File: config.mk
export PLATFORM = ihp-sg13g2
export DESIGN_NAME = e203_rst_seq
export DESIGN_NICKNAME = d
export VERILOG_FILES = /design/src/rtl/e203_rst_seq.sv
export SDC_FILE = /design/constraint.sdc
export NUM_CORES = 1
export LEC_CHECK = 0
export ABC_AREA = 1
export BUFFER_PORTS_ARGS = -buffer_cell sg13g2_buf_4
export CAP_MARGIN = 20
export CORE_UTILIZATION = 35
export CTS_BUF_LIST = sg13g2_buf_8
export DETAILED_ROUTE_END_ITERATION = 10
export PLACE_DENSITY = 0.53
export SLEW_MARGIN = 10
export SYNTH_ARGS = -nofsm -noshare
export SYNTH_HDL_FRONTEND = slang
export SYNTH_SLANG_ARGS = --single-unit
File: constraint.sdc
create_clock -name clk -period 1.92 [get_ports clk]
set_clock_uncertainty 0.15 [all_clocks]
set_input_delay 0.192 -clock clk [delete_from_list [all_inputs] [get_ports clk]]
set_output_delay 0.192 -clock clk [all_outputs]
set_load 0.005 [all_outputs]
File: src/rtl/e203_rst_seq.sv
// e203_rst_seq
// -----------------------------------------------------------------------------
// Reset sequencer for the FPGA system top (clk_16M domain).
//
// Synchronizes the raw PLL locked flag and the raw MCU reset button, debounces
// the button and walks a four-state sequence:
//   HOLD       -> both resets asserted for at least MIN_ASSERT cycles
//   WAIT_LOCK  -> both resets asserted until LOCK_STABLE consecutive locked cycles
//   REL_PERIPH -> peripheral reset released, core held for PERIPH_TO_CORE cycles
//   RUN        -> both resets released
// Lock loss (REL_PERIPH/RUN) or a debounced button press (any state but HOLD)
// returns to HOLD and records the cause and a saturating entry count.
//
// Ports:
//   clk         in   16 MHz system clock
//   resetn      in   synchronous active-low reset
//   pll_locked  in   raw MMCM locked flag (asynchronous)
//   btn_rst     in   raw reset button, pressed = 1 (asynchronous)
//   periph_rst  out  peripheral reset, active-high (registered)
//   core_rst_n  out  SoC external reset, active-low (registered)
//   seq_state   out  current state: 0 HOLD, 1 WAIT_LOCK, 2 REL_PERIPH, 3 RUN
//   rst_cause   out  cause of last HOLD entry: 00 power-on, 01 button, 10 lock loss
//   rst_count   out  HOLD entries since resetn, saturating at 255
//
// Handshake: none; all inputs are level signals and all outputs are registered,
// so there is no combinational path from any input to any output.
// -----------------------------------------------------------------------------
module e203_rst_seq #(
    parameter int MIN_ASSERT     = 16,
    parameter int LOCK_STABLE    = 256,
    parameter int PERIPH_TO_CORE = 64,
    parameter int DEBOUNCE       = 16000,
    parameter int CNT_W          = 16
) (
    input  logic       clk,
    input  logic       resetn,
    input  logic       pll_locked,
    input  logic       btn_rst,
    output logic       periph_rst,
    output logic       core_rst_n,
    output logic [1:0] seq_state,
    output logic [1:0] rst_cause,
    output logic [7:0] rst_count
);

    typedef enum logic [1:0] {
        S_HOLD       = 2'd0,
        S_WAIT_LOCK  = 2'd1,
        S_REL_PERIPH = 2'd2,
        S_RUN        = 2'd3
    } state_t;

    // Terminal counts: a phase of N cycles ends when the counter shows N-1.
    localparam logic [CNT_W-1:0] CNT_ONE   = CNT_W'(1);
    localparam logic [CNT_W-1:0] HOLD_LAST = CNT_W'(MIN_ASSERT - 1);
    localparam logic [CNT_W-1:0] LOCK_LAST = CNT_W'(LOCK_STABLE - 1);
    localparam logic [CNT_W-1:0] P2C_LAST  = CNT_W'(PERIPH_TO_CORE - 1);
    localparam logic [CNT_W-1:0] DB_LAST   = CNT_W'(DEBOUNCE - 1);

    state_t           state;
    logic [CNT_W-1:0] phase_cnt;
    logic [CNT_W-1:0] db_cnt;

    logic lock_s1, lock_s;
    logic btn_s1, btn_s;
    logic btn_db, btn_db_d;

    logic lock_loss;
    logic btn_abort;

    // Two-flop synchronizers for both asynchronous inputs.
    always_ff @(posedge clk) begin
        if (!resetn) begin
            lock_s1 <= 1'b0;
            lock_s  <= 1'b0;
            btn_s1  <= 1'b0;
            btn_s   <= 1'b0;
        end else begin
            lock_s1 <= pll_locked;
            lock_s  <= lock_s1;
            btn_s1  <= btn_rst;
            btn_s   <= btn_s1;
        end
    end

    // Debounce: btn_db follows btn_s only after DEBOUNCE consecutive cycles of
    // disagreement; any agreeing cycle restarts the count.
    always_ff @(posedge clk) begin
        if (!resetn) begin
            db_cnt   <= '0;
            btn_db   <= 1'b0;
            btn_db_d <= 1'b0;
        end else begin
            btn_db_d <= btn_db;
            if (btn_s != btn_db) begin
                if (db_cnt == DB_LAST) begin
                    btn_db <= btn_s;
                    db_cnt <= '0;
                end else begin
                    db_cnt <= db_cnt + CNT_ONE;
                end
            end else begin
                db_cnt <= '0;
            end
        end
    end

    // Lock loss only aborts once the peripheral reset has been released; in
    // WAIT_LOCK a dropped lock just restarts the qualification count.
    assign lock_loss = !lock_s && (state == S_REL_PERIPH || state == S_RUN);
    assign btn_abort = btn_db && !btn_db_d && (state != S_HOLD);

    always_ff @(posedge clk) begin
        if (!resetn) begin
            state      <= S_HOLD;
            phase_cnt  <= '0;
            periph_rst <= 1'b1;
            core_rst_n <= 1'b0;
            rst_cause  <= 2'b00;
            rst_count  <= 8'd0;
        end else if (lock_loss || btn_abort) begin
            // Lock loss takes priority when both happen in the same cycle.
            state      <= S_HOLD;
            phase_cnt  <= '0;
            periph_rst <= 1'b1;
            core_rst_n <= 1'b0;
            rst_cause  <= lock_loss ? 2'b10 : 2'b01;
            if (rst_count != 8'hFF) begin
                rst_count <= rst_count + 8'd1;
            end
        end else begin
            case (state)
                S_HOLD: begin
                    // A held button freezes HOLD; the minimum assertion time
                    // is measured from the debounced release.
                    if (btn_db) begin
                        phase_cnt <= '0;
                    end else if (phase_cnt == HOLD_LAST) begin
                        state     <= S_WAIT_LOCK;
                        phase_cnt <= '0;
                    end else begin
                        phase_cnt <= phase_cnt + CNT_ONE;
                    end
                end
                S_WAIT_LOCK: begin
                    if (!lock_s) begin
                        phase_cnt <= '0;
                    end else if (phase_cnt == LOCK_LAST) begin
                        state      <= S_REL_PERIPH;
                        phase_cnt  <= '0;
                        periph_rst <= 1'b0;
                    end else begin
                        phase_cnt <= phase_cnt + CNT_ONE;
                    end
                end
                S_REL_PERIPH: begin
                    if (phase_cnt == P2C_LAST) begin
                        state      <= S_RUN;
                        phase_cnt  <= '0;
                        core_rst_n <= 1'b1;
                    end else begin
                        phase_cnt <= phase_cnt + CNT_ONE;
                    end
                end
                S_RUN: begin
                    phase_cnt <= '0;
                end
                default: begin
                    state      <= S_HOLD;
                    phase_cnt  <= '0;
                    periph_rst <= 1'b1;
                    core_rst_n <= 1'b0;
                end
            endcase
        end
    end

    assign seq_state = state;

endmodule

==> flow_summary.toml, run 1 <==
[status]
status = "finished clean"

[synth]
synth_compound_area_frac = 0.0502
yosysMostFrequentCell = "dfrbpq_1"
syn_area_um2 = 4370
netlist_instances = 277
syn_avg_cell_area_um2 = 15.8
ys_seq_area_frac = 0.582
synthTopCellsByArea = "dfrbpq_1, nor3_1, nor2_1"
synthTopCellsByCount = "dfrbpq_1, nor2_1, inv_1, nor3_1, nand2_1"
synth_ff_type = "dfrbpq_1"
yosysWarningCount = 1
synth-seq-cells = 52
synth_area_leader_cell = "dfrbpq_1"
synthSimpleGateAreaFrac = 0.304
netlist-cell-type-count = 24
synth_xor_area_frac = 0.00332
synth_comb_area_leader = "simple AND/OR/NAND/NOR gates"
synth.area.mux_share = 0
synth_top_area_frac = 0.582

[timing]
worst_slack_ns = 0.248
max_freq_mhz = 598
tightest_slew_ns = 0.226
hold_viol = 0
fanout_violations = 0
rsz0062_at_grt = "no"
relSlewSlack = 0.910
fin_crit_sh = 0.871
finalMaxSlewViolations = 0
setup_tns_ns = 0
setup_violations = 0
min_period_ns = 1.67

[clock_tree]
clock_latency_ns = 0.17
ctsResizeCount = 0
numClockSinks = 52
ctsRootBufferMaster = "buf_8"
htree_num_levels = 3
clk_pin_slew_ns = 0.03
postCtsSetupBuffers = 0
cts_tree = "done"
clockBufferDepth = 2
cts_made_buffers = 9

[job]
maxCapViolCount = 0

[placed_design]
portBuffers = 17
gp_congestion = 0.463
hpwl_um = 4420
place_ws_ns = 0.235
post-place-cells = 350

[layout]
nNetsFinal = 366
drive_gt1_frac = 0.107
area_delta_synth_final_pct = 20.7
fin_cells = 364
nFillCells = 764
n_antenna_cell = 0

[power_and_ir_drop]
p_switching_mw = 0.318
p_int_mw = 1.87
p_per_area_nw_per_um2 = 414
switching_share = 0.146
power_frac_seq = 0.685
p_leak_nw = 448
ir_worst_vdd_mv = 3.11
pwr-share-comb = 0.036
p_clk_frac = 0.279

[worst_setup_path]
cp_max_fo = 5
cp_cell_sequence = "nand2_2, nor3_2, nand4_1, nor3_2, nand4_1, nor3_2, nand2_2, nand2b_2, nor2b_2"
critPathLaunchType = "register"
cpMostUsedCell = "nor3_2"
arrival_ns = 1.58
critPathRequiredTime_ns = 1.83
cp_slowest_stage_delay_ns = 0.24
cpMaxStageDelayCell = "nand4_1"
criticalPathCategory = "register to register"
cp-end-kind = "register"

[die]
placementRows = 29
coreArea_um2 = 12200
die_y_um = 147
io_pins = 18
start_util = 0.358
n_tap_cell = 0
die_x_um = 147
die-area_um2 = 21500

[route]
num_vias = 1802
antenna_left = 0
wl_per_cell_um = 15.5
drtPass1Iterations = 4
drt_iter0_markers = 68
route.metal3.wl_um = 2510
drc = 0
wl_metal2_um = 3120
finalWirelength_um = 5650
avgViaCountPerCell = 4.95
wl_metal4_um = 22

[global_route]
grt_max_degree = 9
grt_pass1_vias = 1874
antenna_found_initial = 0
grt_pass1_wl_um = 10100
grt_use_total = 0.0411
grt-ovfl-total = 0

[min_path]
hold_path.class = "input pin to register"
-- flip-flops by register name (all words and copies together) (netlist names), 2 cells and up --
signal	count
db_cnt	16
phase_cnt	16
rst_cause	2
rst_count	8
seq_state	2
-- cell usage in the layout, fill, tap and decap left out, drive strengths merged, types with 8 or more instances in the layout --
cell / instances
nand2: 29
nor2: 51
inv: 47
tiehi: 52
o21ai: 8
nor2b: 12
a21oi: 12
buf: 34
nor3: 45
dfrbpq: 52
-- critical path: cells and delay by family (launching register included) --
| kind | cells | cell delay, ns |
|---|---|---|
| flip-flops | 1 | 0.20 |
| AND/OR/NAND/NOR | 9 | 1.20 |
-- power groups by stage --
stage / clock network (mW) / registers (mW) / logic, mW
3_5_place_dp: 0 / 1.51 / 0.0768
2_1_floorplan: 0 / 1.51 / 0.0516
5_1_grt: 0.685 / 1.50 / 0.0923
3_3_place_gp: 0 / 1.51 / 0.0767
4_1_cts: 0.634 / 1.50 / 0.0783
6_report: 0.611 / 1.50 / 0.0780
-- layout make-up --
type	count	area, um^2	share of cell area
repair buffers	26	321	0.0608
tie cells	52	377	0.0715
multi-input cells	178	1560	0.296
inverters	43	234	0.0443
clock inverters	4	21.8	0.00413
clock buffers	9	212	0.0402
flip-flops and latches	52	2550	0.483
-- path summary, 6_finish.rpt --
check / start / end / slack (ns) / depth (start not counted)
worst max-delay path: phase_cnt[0]$_SDFF_PP0_ / phase_cnt[15]$_SDFF_PP0_ / 0.25 / 9
worst min-delay path: pll_locked / lock_s1$_SDFF_PN0_ / 0.02 / 3
worst max register to register: phase_cnt[0]$_SDFF_PP0_ / phase_cnt[15]$_SDFF_PP0_ / 0.25 / 9
worst min register to register: btn_s1$_SDFF_PN0_ / btn_s$_SDFF_PN0_ / 0.11 / 2
-- what timing repair did --
action,4_1_cts,5_1_grt
setup endpoints to repair,0,0
endpoints found under the hold margin,1,0
hold buffers,1,0
-- cells by family after synthesis --
kind of cell | count (synthesis)
xor gates and xnor gates | 1
DFF | 52
buffers and inverters | 46
other | 1
AOI/OAI and AO/OA | 23
and+or+nand+nor | 154
-- metal layers --
| layer | up-vias | part of all wire | track usage |
|---|---|---|---|
| Metal1 | 1052 | - | - |
| Metal2 | 744 | 0.55 | 0.0989 |
| Metal3 | 6 | 0.44 | 0.0690 |
| Metal4 | 0 | 0.0039 | 0 |
| Metal5 | - | 0 | 0 |
-- through the flow --
stage / utilization / power (mW) / instance area [um^2] / hold WS (ns)
2_1_floorplan: - / 1.56 / 4740 / 0.0912
3_3_place_gp: 0.412 / 1.59 / 5030 / 0.0919
3_5_place_dp: 0.412 / 1.59 / 5030 / 0.101
4_1_cts: 0.432 / 2.21 / 5280 / 0.00596
5_1_grt: 0.432 / 2.27 / 5280 / 0.000944
6_report: 0.432 / 2.19 / 5280 / 0.0176
Power figures use the tool's default switching activity.
==> run 2, diff against run 1 <==
--- a/config.mk
+++ b/config.mk
@@ -10,2 +10,3 @@
 export CAP_MARGIN = 20
+export CORE_ASPECT_RATIO = 0.7
 export CORE_UTILIZATION = 35
==> constraint.sdc (replaced) <==
create_clock -name clk -period 1.92 [get_ports clk]
set_clock_uncertainty 0.15 [all_clocks]
set_input_delay 0.096 -clock clk [delete_from_list [all_inputs] [get_ports clk]]
set_output_delay 0.096 -clock clk [all_outputs]
set_load 0.005 [all_outputs]
==> run 2 against run 1 <==
Cell count grew 0.55%. Clock-buffer cell count unchanged. Core utilization up 0.82 points. Combinational power increased by 5.0%. Fmax increased by 1.0%. Total power grew 0.37%. Register-to-register slack gained 0.02 ns. Via count increased by 1.2%. Non-clock buffer count is 2 higher. Critical path depth rose by 4. First-iteration DRC count grew 22%. Die area increased by 0.58%. Critical path type unchanged. Critical endpoint is now db_cnt[15]$_SDFF_PP0_. Largest power group unchanged.
==> flow_summary.toml, run 2 (same netlist as run 1, synthesis figures left out) <==
[worst_setup_path]
cpMaxStageDelayCell = "dfrbpq_1"
arrival_ns = 1.57
cp-end-kind = "register"
critPathRequiredTime_ns = 1.83
critPathLaunchType = "register"
r2r_start = "db_cnt[0]$_SDFF_PP0_"
cp_slowest_stage_delay_ns = 0.20
rrSetupSlack_ns = 0.27
crit_family = "simple AND/OR/NAND/NOR gates"
cp_cell_sequence = "nand2_2, nor2b_2, nand2_1, nor2b_2, nand2_1, nor2b_2, nand2_1, nor2b_2, nand3_1, nor3_2, nand3_1, nand2_1, nor2_1"
rr_worst_depth = 13
r2r-end = "db_cnt[15]$_SDFF_PP0_"
cp_max_fo = 5
criticalPathCategory = "register to register"
path_buf_inv = 0

[die]
die_y_um = 129
n_tap_cell = 0
die_x_um = 169
coreArea_um2 = 12100
start_util = 0.363
io_pins = 18
die-area_um2 = 21700
placementRows = 24

[status]
status = "finished clean"

[timing]
hold_viol = 0
min_period_ns = 1.65
setup_tns_ns = 0
fanout_violations = 0
rsz0062_at_grt = "no"
tightest_slew_ns = 0.239
setup_violations = 0
max_freq_mhz = 604
fin_crit_sh = 0.862
relSlewSlack = 0.905
finalMaxSlewViolations = 0

[route]
finalWirelength_um = 6160
route.metal3.wl_um = 3050
drtPass1Iterations = 4
drc = 0
highest_layer = "Metal4"
wl_metal4_um = 6
wl_metal2_um = 3100
drt_iter0_markers = 83
wl_per_cell_um = 16.8
avgViaCountPerCell = 4.98
antenna_left = 0
num_vias = 1823

[placed_design]
gp_congestion = 0.465
hpwl_um = 4800
portBuffers = 17
dpl_cell_area_um2 = 5030

[min_path]
hold_path.class = "register to register"
min_from = "btn_s1$_SDFF_PN0_"
worstHoldPathCells = 2
min_to = "btn_s$_SDFF_PN0_"

[global_route]
antenna_found_initial = 0
grt-ovfl-total = 0
grt_max_degree = 9
grt_pass1_wl_um = 10400
grt_use_total = 0.0434
grt_pass1_vias = 1880

[clock_tree]
htree_num_levels = 3
clockBufferDepth = 2
ctsRootBufferMaster = "buf_8"
clock_latency_ns = 0.18
cts_made_buffers = 9
ctsResizeCount = 0
cts_tree = "done"
postCtsSetupBuffers = 0
clk_pin_slew_ns = 0.03
numClockSinks = 52

[layout]
n_antenna_cell = 0
drive_gt1_frac = 0.112
nNetsFinal = 368
design_area_um2 = 5310
mostFrequentLayoutCells = "dfrbpq_1, tiehi, nor2_1"
nFillCells = 750
area_delta_synth_final_pct = 21.5
reg.largest.list = "db_cnt (16), phase_cnt (16), rst_count (8)"

[job]
maxCapViolCount = 0

[power_and_ir_drop]
p_per_area_nw_per_um2 = 413
ir_worst_vdd_mv = 2.96
p_leak_nw = 440
-- run 2: layout make-up --
| cell class | instances | area, um^2 | area share |
|---|---|---|---|
| clock buffers | 9 | 212 | 0.0399 |
| clock inverters | 4 | 21.8 | 0.00410 |
| inverters | 43 | 234 | 0.0440 |
| multi-input cells | 178 | 1560 | 0.294 |
| flip-flops and latches | 52 | 2550 | 0.479 |
| tie cells | 52 | 377 | 0.0710 |
| repair buffers | 28 | 357 | 0.0673 |
-- run 2: how the worst max path moves through the flow --
stage | startpoint | endpoint | cells past startpoint
finish | db_cnt[0]$_SDFF_PP0_ | db_cnt[15]$_SDFF_PP0_ | 13
global route | phase_cnt[0]$_SDFF_PP0_ | phase_cnt[15]$_SDFF_PP0_ | 9
CTS | phase_cnt[0]$_SDFF_PP0_ | phase_cnt[15]$_SDFF_PP0_ | 9
detailed placement | phase_cnt[0]$_SDFF_PP0_ | phase_cnt[15]$_SDFF_PP0_ | 9
global placement | phase_cnt[0]$_SDFF_PP0_ | phase_cnt[15]$_SDFF_PP0_ | 9
floorplan | phase_cnt[0]$_SDFF_PP0_ | phase_cnt[15]$_SDFF_PP0_ | 9
-- run 2: where the power goes --
part           internal (mW)  switching, mW  total, mW
logic                 0.0304         0.0515     0.0819
clock network          0.351          0.263      0.614
registers               1.49         0.0101       1.50
-- run 2: timing repair --
action / 4_1_cts / 5_1_grt
endpoints found under the setup margin: 0 / 0
hold endpoints to repair: 3 / 0
hold buffers: 3 / 0
-- run 2: layer usage --
metal / GRT usage / vias up
Metal1: - / 1063
Metal2: 0.0985 / 758
Metal3: 0.0773 / 2
Metal4: 0 / 0
Metal5: 0 / -
-- run 2: metrics by stage --
stage	setup slack, ns	std cells	util	hold slack (ns)	power, mW
2_1_floorplan	0.415	328	-	0.0291	1.56
3_3_place_gp	0.259	350	0.417	0.0932	1.59
3_5_place_dp	0.251	350	0.417	0.0973	1.59
4_1_cts	0.234	366	0.441	0.105	2.22
5_1_grt	0.0409	366	0.441	0.118	2.27
6_report	0.265	366	0.441	0.104	2.19
-- run 2: worst min-delay path: stages (launching register included) --
cell	delay [ns]
dfrbpq_1	0.17
nand2_1	0.03
inv_1	0.02
==> run 3, diff against run 2 <==
Settings changed: GPL_TIMING_DRIVEN set to 0.
==> run 3 against run 2 <==
Sequential share of layout area shrank 0.34 points. Clock-buffer cell count is the same. Non-clock buffer count grew 4. Global-route usage is essentially flat. Sequential power is essentially flat. Largest power group unchanged. Fmax shrank 3.2%. Highest routed layer unchanged. Setup slack lost 0.055 ns. Core utilization grew 0.32 points. Total power is essentially flat. Via count grew 0.93%.
==> flow_summary.toml, run 3 (same netlist as run 1, synthesis figures left out) <==
[worst_setup_path]
critPathRequiredTime_ns = 1.82
criticalPathCategory = "register to register"
cp-end-kind = "register"
path_buf_inv = 1
critPathLaunchType = "register"
cp_slowest_stage_delay_ns = 0.21
rrSetupSlack_ns = 0.21
cpMaxStageDelayCell = "dfrbpq_1"
crit_family = "simple AND/OR/NAND/NOR gates"
r2r_start = "db_cnt[0]$_SDFF_PP0_"
cp_max_fo = 4
cp_cell_sequence = "nand2_2, nor2b_2, nand2_1, nor2b_2, nand2_1, nor2b_2, nand2_2, nor2b_2, nand3_1, nor3_2, buf_1, and2_1, nor3_1"
r2r-end = "db_cnt[14]$_SDFF_PP0_"
arrival_ns = 1.61
rr_worst_depth = 13
cpMostUsedCell = "nor2b_2"

[route]
drtPass1Iterations = 4
finalWirelength_um = 6290
wl_per_cell_um = 17.0
avgViaCountPerCell = 4.97
route.metal3.wl_um = 3040
wl_metal2_um = 3200
wl_metal4_um = 44
drc = 0
num_vias = 1840
antenna_left = 0
drt_iter0_markers = 80

[global_route]
grt_use_metal4 = 0
use_metal2 = 0.0998
grt-ovfl-total = 0
top_usage_layer = "Metal2"
use_metal3 = 0.0755
antenna_found_initial = 0
grt_pass1_vias = 1851
grt_use_total = 0.0431
grt_pass1_wl_um = 10300
grt_max_degree = 9

[power_and_ir_drop]
p_switching_mw = 0.326
p_int_mw = 1.87
total_power_mw = 2.20
p_leak_nw = 436
pwr-share-comb = 0.038
p_per_area_nw_per_um2 = 410
switching_share = 0.148
ir_worst_vdd_mv = 5.80
power_frac_seq = 0.682
p_clk_frac = 0.280

[layout]
n_antenna_cell = 0
design_area_um2 = 5350
nNetsFinal = 372
fin_cells = 370
reg.largest.list = "db_cnt (16), phase_cnt (16), rst_count (8)"
drive_gt1_frac = 0.122
mostFrequentLayoutCells = "dfrbpq_1, tiehi, nor2_1"
area_delta_synth_final_pct = 22.4

[placed_design]
gp_congestion = 0.464
portBuffers = 16
hpwl_um = 4840
post-place-cells = 348
dpl_cell_area_um2 = 5010

[min_path]
min_from = "resetn"
min_to = "btn_s1$_SDFF_PN0_"
worstHoldPathCells = 4
hold_path.class = "input pin to register"

[status]
status = "finished clean"

[timing]
fin_crit_sh = 0.891
hold_viol = 0
tightest_slew_ns = 0.248
setup_tns_ns = 0
setup_violations = 0
max_freq_mhz = 585
rsz0062_at_grt = "no"
fanout_violations = 0
finalMaxSlewViolations = 0
hold_slack_ns = 0.0845
min_period_ns = 1.71
relSlewSlack = 0.901

[die]
die-area_um2 = 21700
die_y_um = 129
placementRows = 24
start_util = 0.363
coreArea_um2 = 12100
n_tap_cell = 0
io_pins = 18
die_x_um = 169

[clock_tree]
cts_made_buffers = 9
ctsRootBufferMaster = "buf_8"
cts_tree = "done"
clk_pin_slew_ns = 0.03
numClockSinks = 52
clock_latency_ns = 0.17
clockBufferDepth = 2
htree_num_levels = 3

[job]
maxCapViolCount = 0
[run 3: through the flow]
step                 util  setup WS, ns
global placement    0.413        0.0487
floorplan               -         0.415
CTS                 0.439        0.0161
detailed placement  0.415       -0.0581
global route        0.444       0.00929
finish              0.444         0.210
[run 3: layout make-up]
class                   count  area, um^2
fillers                   748        6710
flip-flops and latches     52        2550
multi-input cells         178        1580
tie cells                  52         377
repair buffers             29         357
inverters                  43         236
clock buffers               9         212
clock inverters             4        21.8
plain buffers               3        21.8
[run 3: timing repair]
action | CTS | global route
setup buffers | 0 | 6
hold buffers | 3 | 0
gates resized for setup | 1 | 5
endpoints found under the hold margin | 3 | 0
endpoints found under the setup margin | 7 | 10
pin swaps | 0 | 3
[run 3: how the worst max path moves through the flow]
stage	from	slack, ns	cells past startpoint	to
after floorplan	phase_cnt[0]$_SDFF_PP0_	0.42	9	phase_cnt[15]$_SDFF_PP0_
after global placement	seq_state[1]$_SDFFE_PP0P_	0.05	10	phase_cnt[13]$_SDFF_PP0_
after detailed placement	seq_state[1]$_SDFFE_PP0P_	-0.06	11	phase_cnt[12]$_SDFF_PP0_
after CTS	seq_state[1]$_SDFFE_PP0P_	0.02	11	phase_cnt[12]$_SDFF_PP0_
after global routing	db_cnt[0]$_SDFF_PP0_	0.009	13	db_cnt[14]$_SDFF_PP0_
final	db_cnt[0]$_SDFF_PP0_	0.21	13	db_cnt[14]$_SDFF_PP0_
[run 3: worst reg2reg max path: cells and delay by family, from the launching register on]
kind | cells | stage delay [ns]
buffers and inverters | 1 | 0.12
flip-flops | 1 | 0.21
AND/OR/NAND/NOR | 12 | 1.12
[run 3: per-layer routing]
| layer | vias to the layer above | part of all wire |
|---|---|---|
| Metal5 | - | 0 |
| Metal4 | 0 | 0.0070 |
| Metal3 | 4 | 0.48 |
| Metal2 | 772 | 0.51 |
| Metal1 | 1064 | - |
[run 3: power by group through the flow]
| stage | Clock [mW] | Sequential (mW) | Combinational (mW) |
|---|---|---|---|
| 3_3_place_gp | 0 | 1.51 | 0.0722 |
| 2_1_floorplan | 0 | 1.51 | 0.0516 |
| 3_5_place_dp | 0 | 1.51 | 0.0769 |
| 4_1_cts | 0.639 | 1.50 | 0.0817 |
| 6_report | 0.615 | 1.50 | 0.0828 |
| 5_1_grt | 0.686 | 1.50 | 0.0949 |
